[config.mk]
export PLATFORM = asap7
export DESIGN_NAME = chan_coef_load_ctrl
export DESIGN_NICKNAME = d
export VERILOG_FILES = /design/src/rtl/chan_coef_load_ctrl.sv
export SDC_FILE = /design/constraint.sdc
export NUM_CORES = 1
export LEC_CHECK = 0
export CAP_MARGIN = 5
export CORE_UTILIZATION = 63
export CORNER = TC
export CTS_CLUSTER_DIAMETER = 5
export DETAILED_ROUTE_END_ITERATION = 10
export DONT_BUFFER_PORTS = 1
export GPL_TIMING_DRIVEN = 0
export PLACE_DENSITY = 0.81
export SYNTH_ARGS = -nofsm -noshare
export SYNTH_HDL_FRONTEND = slang
export SYNTH_SLANG_ARGS = --single-unit
[constraint.sdc]
# times in ps, capacitances in fF
create_clock -name clk -period 375 [get_ports clk]
set_input_delay 37.5 -clock clk [delete_from_list [all_inputs] [get_ports clk]]
set_output_delay 37.5 -clock clk [all_outputs]
set_load 2 [all_outputs]
[src/rtl/chan_coef_load_ctrl.sv]
// Purpose : loads N pulse-response words from the coefficient ROM into the ISI channel, waits for done_wait, then gates symbols.
// Latency : first ROM read 1 cycle after start; N+2 channel writes from cycle 2; RUN at least 1 cycle after the last write.
// Backpr. : src_ready is low outside RUN, so no symbol reaches the channel during a load, wait or error.
//
// Ports:
//   clk, rstn             clock, async active-low reset (released synchronously inside the block)
//   start                 single-cycle load/reload/retry request (ignored while busy)
//   rom_rd_en/addr/rdata  coefficient ROM read port; rdata valid one cycle after rd_en
//   load_mem/location/mem_data  channel coefficient write port
//   done_wait             channel reports its coefficient load is complete
//   src_valid/src_ready   symbol handshake from TX; chan_valid is their AND
//   busy/cfg_done/cfg_error  status: loading or waiting / running / timed out
module chan_coef_load_ctrl #(
    parameter int PULSE_RESPONSE_LENGTH = 5,
    parameter int ADDR_WIDTH            = 8,
    parameter int BASE_ADDR             = 0,
    parameter int DONE_TIMEOUT          = 16
) (
    input  logic                  clk,
    input  logic                  rstn,
    input  logic                  start,
    output logic                  rom_rd_en,
    output logic [ADDR_WIDTH-1:0] rom_addr,
    input  logic [63:0]           rom_rdata,
    output logic                  load_mem,
    output logic [7:0]            location,
    output logic [63:0]           mem_data,
    input  logic                  done_wait,
    input  logic                  src_valid,
    output logic                  src_ready,
    output logic                  chan_valid,
    output logic                  busy,
    output logic                  cfg_done,
    output logic                  cfg_error
);

    localparam int N   = PULSE_RESPONSE_LENGTH;
    localparam int LCW = $clog2(N + 3);
    localparam int TCW = $clog2(DONE_TIMEOUT + 1);
    localparam logic [TCW-1:0] TMO_LAST = TCW'(DONE_TIMEOUT - 1);

    typedef enum logic [2:0] {
        IDLE      = 3'd0,
        LOAD      = 3'd1,
        WAIT_DONE = 3'd2,
        RUN       = 3'd3,
        ERROR     = 3'd4
    } state_t;

    // Reset asserts immediately and is released two edges after rstn rises.
    logic [1:0] rst_sync;
    logic       rst_n;

    always_ff @(posedge clk or negedge rstn) begin
        if (!rstn) rst_sync <= 2'b00;
        else       rst_sync <= {rst_sync[0], 1'b1};
    end

    assign rst_n = rst_sync[1];

    state_t                  state, state_nxt;
    logic [LCW-1:0]          cnt, cnt_nxt;       // LOAD cycle index, 0 = first cycle in LOAD
    logic [TCW-1:0]          tmo, tmo_nxt;       // WAIT_DONE cycles elapsed
    logic                    rd_dly;             // rom_rdata is valid this cycle
    logic                    rd_nxt, load_nxt;
    logic [ADDR_WIDTH-1:0]   addr_nxt;
    logic [7:0]              loc_nxt;
    logic [63:0]             data_nxt;
    logic [31:0]             cnt_ext;

    assign cnt_ext = 32'(cnt);

    always_comb begin
        state_nxt = state;
        cnt_nxt   = cnt;
        tmo_nxt   = tmo;
        rd_nxt    = 1'b0;
        addr_nxt  = rom_addr;
        load_nxt  = 1'b0;
        loc_nxt   = location;
        // Capturing the ROM word here makes mem_data trail location by one write.
        data_nxt  = rd_dly ? rom_rdata : mem_data;

        case (state)
            IDLE, RUN, ERROR: begin
                if (start) begin
                    state_nxt = LOAD;
                    cnt_nxt   = '0;
                    rd_nxt    = 1'b1;
                    addr_nxt  = ADDR_WIDTH'(BASE_ADDR);
                    data_nxt  = '0;
                end
            end
            LOAD: begin
                cnt_nxt = cnt + LCW'(1);
                if (cnt_ext + 32'd1 < 32'(N)) begin
                    rd_nxt   = 1'b1;
                    addr_nxt = ADDR_WIDTH'(BASE_ADDR) + ADDR_WIDTH'(cnt_ext + 32'd1);
                end
                // N+2 writes: the channel's done counter needs two extra strobes,
                // which repeat the last index.
                if (cnt_ext <= 32'(N + 1)) begin
                    load_nxt = 1'b1;
                    loc_nxt  = (cnt_ext < 32'(N - 1)) ? 8'(cnt_ext) : 8'(N - 1);
                end
                if (cnt_ext == 32'(N + 2)) begin
                    state_nxt = WAIT_DONE;
                    tmo_nxt   = '0;
                end
            end
            WAIT_DONE: begin
                if (done_wait)            state_nxt = RUN;
                else if (tmo == TMO_LAST) state_nxt = ERROR;
                else                      tmo_nxt   = tmo + TCW'(1);
            end
            default: state_nxt = IDLE;
        endcase
    end

    always_ff @(posedge clk or negedge rst_n) begin
        if (!rst_n) begin
            state     <= IDLE;
            cnt       <= '0;
            tmo       <= '0;
            rd_dly    <= 1'b0;
            rom_rd_en <= 1'b0;
            rom_addr  <= '0;
            load_mem  <= 1'b0;
            location  <= '0;
            mem_data  <= '0;
            src_ready <= 1'b0;
            busy      <= 1'b0;
            cfg_done  <= 1'b0;
            cfg_error <= 1'b0;
        end else begin
            state     <= state_nxt;
            cnt       <= cnt_nxt;
            tmo       <= tmo_nxt;
            rd_dly    <= rom_rd_en;
            rom_rd_en <= rd_nxt;
            rom_addr  <= addr_nxt;
            load_mem  <= load_nxt;
            location  <= loc_nxt;
            mem_data  <= data_nxt;
            // Status flags are decoded from the next state so they change on the transition edge.
            src_ready <= (state_nxt == RUN);
            busy      <= (state_nxt == LOAD) || (state_nxt == WAIT_DONE);
            cfg_done  <= (state_nxt == RUN);
            cfg_error <= (state_nxt == ERROR);
        end
    end

    assign chan_valid = src_valid & src_ready;

endmodule

==> results of run 1 <==
[cell type report]
cell class / count / area share (%)
clock inverter: 5 / 0.5577
buffer: 35 / 3.844
multi-input combinational: 197 / 27.54
tie: 99 / 5.915
clock buffer: 9 / 0.8962
inverter: 91 / 5.636
tap: 72 / 2.868
timing repair buffer: 60 / 6.652
sequential: 89 / 46.09
[final timing paths]
check | start | end | cells after the start | slack (ps)
max | state[0] | rom_addr[2] | 5 | 94
min | rom_rdata[63] | mem_data[63] | 2 | 4
max reg2reg | state[0] | rom_addr[2] | 5 | 94
min reg2reg | rst_sync[0] | rst_sync[1] | 1 | 46
max in group asynchronous | rst_sync[1] | mem_data[4] | 3 | 212
min in group asynchronous | rstn | rst_sync[1] | 5 | 13
[logic make-up after synthesis]
logic type             Yosys count  synth area share (%)
XOR/XNOR                         2                0.5506
buffers and inverters          126                 11.35
AND/OR/NAND/NOR                105                 15.68
AO/OA/AOI/OAI                   90                 16.88
flip-flops                      89                 55.40
other                            2                0.1436
[power by group through the flow]
| stage | registers (mW) | logic [mW] | clock network (mW) |
|---|---|---|---|
| after detailed placement | 0.549 | 0.699 | 0 |
| after CTS | 0.539 | 0.711 | 0.124 |
| after floorplan | 0.543 | 0.623 | 0 |
| final | 0.539 | 0.722 | 0.124 |
| after global placement | 0.549 | 0.686 | 0 |
| after global routing | 0.546 | 0.755 | 0.133 |
[Yosys cell counts]
cell type,number
AND4x1,1
INVx4,1
NOR3x2,1
OA21x2,5
AND2x2,9
OAI21x1,10
AO21x1,6
TIELOx1,1
AO32x1,2
INVx6,1
AOI21x1,2
INVx1,89
TIEHIx1,1
BUFx2,29
OA211x2,62
AND3x1,7
XNOR2x2,1
AND4x2,1
AO22x1,1
AO21x2,1
OR5x1,1
BUFx6f,3
OR3x1,13
OR2x2,63
NOR2x1,4
NAND2x2,1
XNOR2x1,1
DFFASRHQNx1,89
NAND2x1,2
BUFx3,3
OR4x1,2
OAI22x1,1
[metal layers]
metal	vias up	routed length [um]	track usage, %
M7	-	0	0
M1	1540	-	-
M3	402	618	20.39
M2	2295	363	22.42
M6	0	0	0
M4	111	202	4.245
M5	0	109	5.904
[flip-flops by register name, summed over array words and instances (netlist names), 2 cells and up]
name,flops
cnt,3
location,3
mem_data,64
rom_addr,4
rst_sync,2
state,2
tmo,5
[worst max-delay path, cell delays in order (launching register included)]
cell,delay (ps)
DFFASRHQNx1,92
INVx1,31
AND3x1,42
NAND2x1,37
OR3x1,47
OAI21x1,12
==> results.py, run 1 <==
metrics = {
    "logic_synthesis": {
        "yosysUniqueCellTypes": 32,
        "synth_cells": 414,
        "synth.yosys.seq_area_share_pct": 55.40,
        "avgSynthCellArea_um2": 0.1471,
        "synthTopCellsByArea": "DFFASRHQNx1 (55%), OA211x2 (12%), OR2x2 (9.0%)",
        "ys_ff_latch": 89,
        "synth.largest_area_cell": "DFFASRHQNx1",
        "synth_top_area_share_pct": 55.40,
        "synth_area_um2": 60.90,
        "yosys_warnings": 1,
    },
    "timing": {
        "whs_ps": 3.939,
        "slew_violations": 0,
        "hold_violations": 0,
        "setup_ws_ps": 93.67,
        "fin_worst_skew_ps": 7.374,
        "fmax_mhz": 3554,
        "rsz0062_at_grt": "false",
        "fin_crit_ps": 281.3,
        "worstMarginPinSlew_ps": 79.99,
        "period_share_pct": 75.02,
        "fin_tns_setup_ps": 0,
        "maxSlewHeadroom_pct": 75.00,
        "setup_viol": 0,
    },
    "final_layout": {
        "final_nets": 651,
        "diodes": 0,
        "multi_input_area_um2": 20.16,
        "final.fill_count": 470,
        "drive_gt1_share_pct": 43.76,
        "register_area_um2": 33.74,
        "final_common_cell": "BUFx2",
        "syn_to_final_growth_pct": 20.21,
        "final_area_um2": 73.21,
        "finalNonFillerCells": 657,
        "final_core_util_pct": 77.06,
        "layout_common_cells": "BUFx2 (96), TIEHIx1 (90), DFFASRHQNx1 (89)",
    },
    "worst_setup_path": {
        "start_kind": "flop",
        "crit_type": "reg2reg",
        "end_kind": "flop",
        "critPathMaxFanout": 8,
        "critPathRequiredTime_ps": 421,
        "arrival_ps": 328,
    },
    "power": {
        "swShare_pct": 39.51,
        "p_leak_nw": 46.27,
        "internal-power_mw": 0.8375,
        "seq_power_share_pct": 38.9,
        "p_comb_share_pct": 52.2,
        "finalPower_mw": 1.385,
        "p_switching_mw": 0.5471,
        "clkPwrFrac_pct": 8.9,
        "ir_drop_mv": 6.046,
        "p_per_area_mw_per_mm2": 18910,
    },
    "place": {
        "pre_cts_ws_ps": 103.6,
        "dp_cells": 585,
        "gp_congestion": 0.5372,
        "dp_hpwl_um": 930.5,
        "numPortBuffers": 0,
        "placed_area_um2": 67.91,
    },
    "run_status": {
        "status": "complete, no violations",
    },
    "floorplan": {
        "die_h_um": 11.83,
        "ios": 156,
        "rows": 36,
        "design.core.area_um2": 95.00,
        "die_w_um": 11.83,
        "start_util_pct": 64.10,
        "die-area_um2": 140.0,
    },
    "detailed_routing": {
        "drt_iter0_markers": 79,
        "drc": 0,
        "via_count": 4348,
        "ant_nets": 0,
        "vias_per_cell": 6.618,
        "drt_wl_total_um": 1294,
        "wl_per_cell_um": 1.970,
        "drtPass1Iterations": 4,
    },
    "global_route": {
        "grt_pass1_wl_um": 1876,
        "grt_util_all_layers_pct": 10.62,
        "overflow": 0,
        "grt_max_degree": 38,
        "grt_pass1_vias": 3859,
    },
    "clock_tree": {
        "cts_resized": 0,
        "numCtsBuffers": 9,
        "h-tree-depth": 3,
        "postCtsHoldBufs": 13,
        "cts_tree": "built",
        "clock_sinks": 89,
        "clock_latency_ps": 67,
        "cts.path.max_buffers": 2,
        "clk_pin_slew_worst_paths_ps": 42,
        "cts_setup_buffers": 0,
        "root_buffer": "BUFx2",
    },
    "job": {
        "drv_cap": 0,
    },
    "min_path": {
        "hold_path.class": "in2reg",
    },
}
Note: power is estimated with default switching activity, not from simulation.
==> inputs of run 2 (changes only) <==
Settings changed: CORE_UTILIZATION 63 to 57, PLACE_DENSITY 0.81 to 0.78.
Clock period 375 ps to 230 ps, I/O delays scaled along.
==> run 2 against run 1 <==
The run now ends with setup timing unresolved. Via count rose by 11%. Total power rose by 76%. Global-route usage rose by 0.22 points. Critical endpoint is now mem_data[6]. Clock power rose by 83%. Maximum frequency rose by 12%. First-iteration DRC count rose by 13%. Register-to-register slack got worse by 120 ps. Setup slack got worse by 120 ps.
==> results.py, run 2 (same netlist as run 1, synthesis figures left out) <==
metrics = {
    "worst_setup_path": {
        "arrival_ps": 313,
        "crit_type": "reg2reg",
        "start_kind": "flop",
        "end_kind": "flop",
        "critPathRequiredTime_ps": 291,
        "critPathMaxFanout": 10,
    },
    "timing": {
        "setup_viol": 73,
        "period_share_pct": 109.5,
        "setup_ws_ps": -21.88,
        "slew_violations": 0,
        "hold_violations": 0,
        "fin_worst_skew_ps": 6.570,
        "fmax_mhz": 3970,
        "worstMarginPinSlew_ps": 65.65,
        "fin_crit_ps": 251.9,
        "maxSlewHeadroom_pct": 79.48,
        "rsz0062_at_grt": "true",
    },
    "final_layout": {
        "drive_gt1_share_pct": 52.37,
        "largestRegisters": "mem_data: 64 flops, tmo: 5 flops, rom_addr: 4 flops",
        "final_nets": 741,
        "diodes": 0,
        "layout_common_cells": "BUFx2 (163), TIEHIx1 (90), DFFASRHQNx1 (89)",
        "finalNonFillerCells": 750,
        "syn_to_final_growth_pct": 33.56,
        "final_common_cell": "BUFx2",
        "largest_reg_flops": 64,
        "regMostFlops": "mem_data",
    },
    "detailed_routing": {
        "drtPass1Iterations": 4,
        "wl_per_cell_um": 1.964,
        "ant_nets": 0,
        "drt_wl_total_um": 1473,
        "wl_m2_um": 413,
        "vias_per_cell": 6.407,
        "drc": 0,
        "wl_m3_um": 742,
        "via_count": 4805,
        "drt_iter0_markers": 89,
        "wl_m4_um": 209,
    },
    "global_route": {
        "grt_max_degree": 38,
        "grt_pass1_vias": 4426,
        "grt_util_all_layers_pct": 10.84,
        "overflow": 0,
        "grt_pass1_wl_um": 2108,
    },
    "clock_tree": {
        "cts_tree": "built",
        "numCtsBuffers": 9,
        "h-tree-depth": 3,
        "clock_latency_ps": 66,
        "clk_pin_slew_worst_paths_ps": 38,
        "root_buffer": "BUFx2",
        "clock_sinks": 89,
        "cts.path.max_buffers": 2,
    },
    "floorplan": {
        "design.core.area_um2": 102.5,
        "die-area_um2": 152.2,
        "ios": 156,
        "die_w_um": 12.34,
        "die_h_um": 12.34,
        "start_util_pct": 59.42,
        "rows": 37,
    },
    "power": {
        "p_leak_nw": 56.41,
        "p_per_area_mw_per_mm2": 30030,
        "finalPower_mw": 2.442,
        "ir_drop_mv": 13.97,
    },
    "run_status": {
        "status": "complete, but fails checks",
        "failed_checks": "setup timing",
    },
    "place": {
        "gp_congestion": 0.5463,
        "numPortBuffers": 0,
        "dp_hpwl_um": 947.8,
        "dp_cells": 587,
        "pre_cts_ws_ps": -39.24,
    },
    "job": {
        "drv_cap": 0,
    },
    "min_path": {
        "hold_path.class": "in2reg",
    },
}
[run 2: cell count changes in the layout (fill, tap and decap cells not counted), moves of 2 or more]
cell and change:
AND3x1 -2, BUFx2 +67, BUFx3 +15, BUFx6f +10, INVx1 -3, INVx2 +3
INVx3 -2
[run 2: repair_timing]
action / CTS / global route
resized for setup: 10 / 7
setup endpoints to repair: 81 / 77
pin swaps: 21 / 11
gates cloned: 2 / 1
endpoints found under the hold margin: 76 / 50
setup buffers: 16 / 4
hold buffers: 79 / 50
[run 2: report_power, final]
part           switching, mW  internal, mW  leakage, nW
registers             0.0963         0.783         15.6
logic                  0.689         0.647         39.4
clock network          0.143        0.0840         1.45
total                  0.929          1.51         56.4
[run 2: final cells by class]
type / count / area, um^2
multi-input combinational: 197 / 20.43
clock inverter: 2 / 0.1458
tap: 74 / 2.158
clock buffer: 13 / 1.181
fill: 430 / 21.16
timing repair buffer: 154 / 12.45
buffer: 31 / 2.741
tie: 99 / 4.330
sequential: 89 / 33.74
inverter: 91 / 4.170
[run 2: path summary, 6_finish.rpt]
kind	start	endpoint	slack, ps	cells after the start
max	cfg_error	mem_data[6]	-22	6
min	rom_rdata[35]	mem_data[35]	7	3
max reg2reg	cfg_error	mem_data[6]	-22	6
min reg2reg	rst_sync[0]	rst_sync[1]	46	1
max in group asynchronous	rst_sync[1]	mem_data[8]	58	3
min in group asynchronous	rstn	rst_sync[1]	16	6
[run 2: stage by stage]
stage	hold WS [ps]	util (%)	cell area, um^2	setup TNS [ps]
global route	0.03925	79.36	81.34	-1419
finish	6.536	79.36	81.34	-1036
floorplan	1.837	-	65.65	-415.3
detailed placement	1.899	66.80	68.47	-1804
global placement	1.898	66.16	67.81	-1600
CTS	0.9841	75.31	77.19	-844.8
[run 2: critical path, cell delays in order (launching register included)]
cell and delay [ps]:
DFFASRHQNx1 76, INVx4 18, OR3x1 33, AO21x2 34, BUFx6f 24, BUFx6f 21, OA211x2 37
[run 2: per-layer routing]
metal | vias up | GRT usage (%) | share of wire (%)
M5 | 2 | 5.276 | 7.3
M7 | - | 0 | 0
M2 | 2504 | 22.41 | 28
M1 | 1720 | - | -
M4 | 116 | 3.570 | 14
M3 | 463 | 22.24 | 50
M6 | 0 | 0 | 0
==> inputs of run 3 (changes only) <==
Settings changed: CORE_UTILIZATION 57 to 63, PLACE_DENSITY 0.78 to 0.81.
Clock period 230 ps to 280 ps, I/O delays scaled along.
==> run 3 against run 2 <==
Non-clock buffer count shrank 70. Global-route usage grew 0.50 points. Hold slack lost 0.69 ps. Wire length shrank 12%. Count of clock-buffer cells in the layout shrank 1. Cell area shrank 7.3%. Total power shrank 22%. Flip-flop and latch count is the same. Critical path type unchanged. The run now ends clean.
==> results.py, run 3 (same netlist as run 1, synthesis figures left out) <==
metrics = {
    "run_status": {
        "status": "complete, no violations",
    },
    "worst_setup_path": {
        "critPathMaxFanout": 7,
        "slowest_delay_ps": 87,
        "reg2reg_slack_ps": 7,
        "r2r_cells": 5,
        "start_kind": "flop",
        "rr_startpoint": "state[0]",
        "critical_path.slowest_cell": "DFFASRHQNx1",
        "rr_endpoint": "rom_addr[2]",
        "end_kind": "flop",
        "crit_chain": "INVx1, AND3x1, NAND2x1, OR3x1, OAI21x1",
        "arrival_ps": 318,
        "critPathBufInv": 1,
        "critPathRequiredTime_ps": 325,
        "critical_path.top_delay_family": "simple AND/OR/NAND/NOR gates",
        "crit_type": "reg2reg",
    },
    "timing": {
        "fmax_mhz": 3668,
        "fin_crit_ps": 272.6,
        "period_share_pct": 97.36,
        "setup_viol": 0,
        "fin_tns_setup_ps": 0,
        "maxSlewHeadroom_pct": 74.84,
        "hold_violations": 0,
        "fin_worst_skew_ps": 7.859,
        "slew_violations": 0,
        "worstMarginPinSlew_ps": 80.53,
    },
    "final_layout": {
        "final_nets": 671,
        "drive_gt1_share_pct": 45.80,
        "finalNonFillerCells": 679,
        "diodes": 0,
        "largest_reg_flops": 64,
        "largestRegisters": "mem_data: 64 flops, tmo: 5 flops, rom_addr: 4 flops",
        "syn_to_final_growth_pct": 23.87,
        "multi_input_area_um2": 20.16,
        "layout_common_cells": "BUFx2 (115), TIEHIx1 (90), DFFASRHQNx1 (89)",
        "regMostFlops": "mem_data",
        "register_area_um2": 33.74,
        "final.fill_count": 421,
        "final_common_cell": "BUFx2",
    },
    "clock_tree": {
        "cts_tree": "built",
        "numCtsBuffers": 9,
        "h-tree-depth": 3,
        "clock_latency_ps": 68,
        "clock_sinks": 89,
        "clk_pin_slew_worst_paths_ps": 44,
        "cts.path.max_buffers": 2,
        "root_buffer": "BUFx2",
    },
    "floorplan": {
        "die-area_um2": 140.0,
        "die_w_um": 11.83,
        "start_util_pct": 64.10,
        "rows": 36,
        "design.core.area_um2": 95.00,
        "ios": 156,
        "die_h_um": 11.83,
    },
    "global_route": {
        "grt_max_degree": 41,
        "overflow": 0,
        "grt_pass1_vias": 4138,
        "grt_util_all_layers_pct": 11.33,
        "grt_pass1_wl_um": 2009,
    },
    "detailed_routing": {
        "drt_wl_total_um": 1303,
        "drtPass1Iterations": 4,
        "ant_nets": 0,
        "drc": 0,
        "drt_iter0_markers": 100,
        "wl_per_cell_um": 1.919,
        "vias_per_cell": 6.390,
        "via_count": 4339,
    },
    "place": {
        "dp_cells": 585,
        "dp_hpwl_um": 927.9,
        "numPortBuffers": 0,
        "gp_congestion": 0.5440,
    },
    "min_path": {
        "hold_path.class": "in2reg",
        "holdPathEnd": "busy",
        "holdPathStages": 3,
        "worstHoldStart": "done_wait",
    },
    "job": {
        "drv_cap": 0,
    },
    "power": {
        "ir_drop_mv": 8.123,
        "p_per_area_mw_per_mm2": 25300,
        "p_leak_nw": 48.52,
    },
}
-- run 3: metrics by stage --
stage | hold slack (ps) | setup WS, ps | instance area, um^2 | total power [mW] | util [%]
6_report | 5.844 | 7.389 | 75.44 | 1.908 | 79.40
5_1_grt | 1.865 | -0.1695 | 75.44 | 1.974 | 79.40
4_1_cts | 0.1441 | 6.022 | 75.20 | 1.902 | 79.16
3_5_place_dp | 6.903 | 10.15 | 67.91 | 1.671 | 71.49
3_3_place_gp | 6.896 | 13.37 | 67.26 | 1.654 | 70.80
2_1_floorplan | 6.837 | 25.81 | 65.16 | 1.562 | -
-- run 3: layout make-up --
type | instances | share of cell area (%)
clock inverters | 4 | 0.7731
plain buffers | 35 | 3.730
inverters | 91 | 5.470
flip-flops and latches | 89 | 44.72
multi-input cells | 197 | 26.73
tie cells | 99 | 5.740
repair buffers | 80 | 8.407
well taps | 72 | 2.783
clock buffers | 12 | 1.643
-- run 3: routing by layer --
layer	GRT usage [%]	share of wire, %	wire length (um)
M7	0	0	0
M6	0	0	0
M5	4.880	8.1	106
M4	4.304	14	177
M3	24.43	50	655
M2	22.14	28	363
-- run 3: worst max path at each step --
stage                     startpoint          end  slack (ps)  depth (start not counted)
final                       state[0]  rom_addr[2]           7                          5
after global routing        state[0]  rom_addr[2]        -0.2                          5
after CTS                   state[0]  rom_addr[2]           6                          5
after detailed placement    state[0]         busy          10                          6
after global placement      state[0]  rom_addr[2]          13                          5
after floorplan             state[0]         busy          26                          7
-- run 3: tightest hold or removal path, cell delays in order --
cell and delay (ps):
OA211x2 32, NOR3x2 23, XNOR2x1 12
-- run 3: what timing repair did --
action | CTS | global route
gates resized for setup | 0 | 0
hold buffers | 75 | 2
hold endpoints to repair | 70 | 3
setup buffers | 0 | 1
setup endpoints to repair | 0 | 4
-- run 3: report_power, final --
part | total [mW] | switching, mW | internal (mW)
Clock | 0.212 | 0.129 | 0.0824
Combinational | 0.976 | 0.532 | 0.443
Sequential | 0.721 | 0.0784 | 0.642
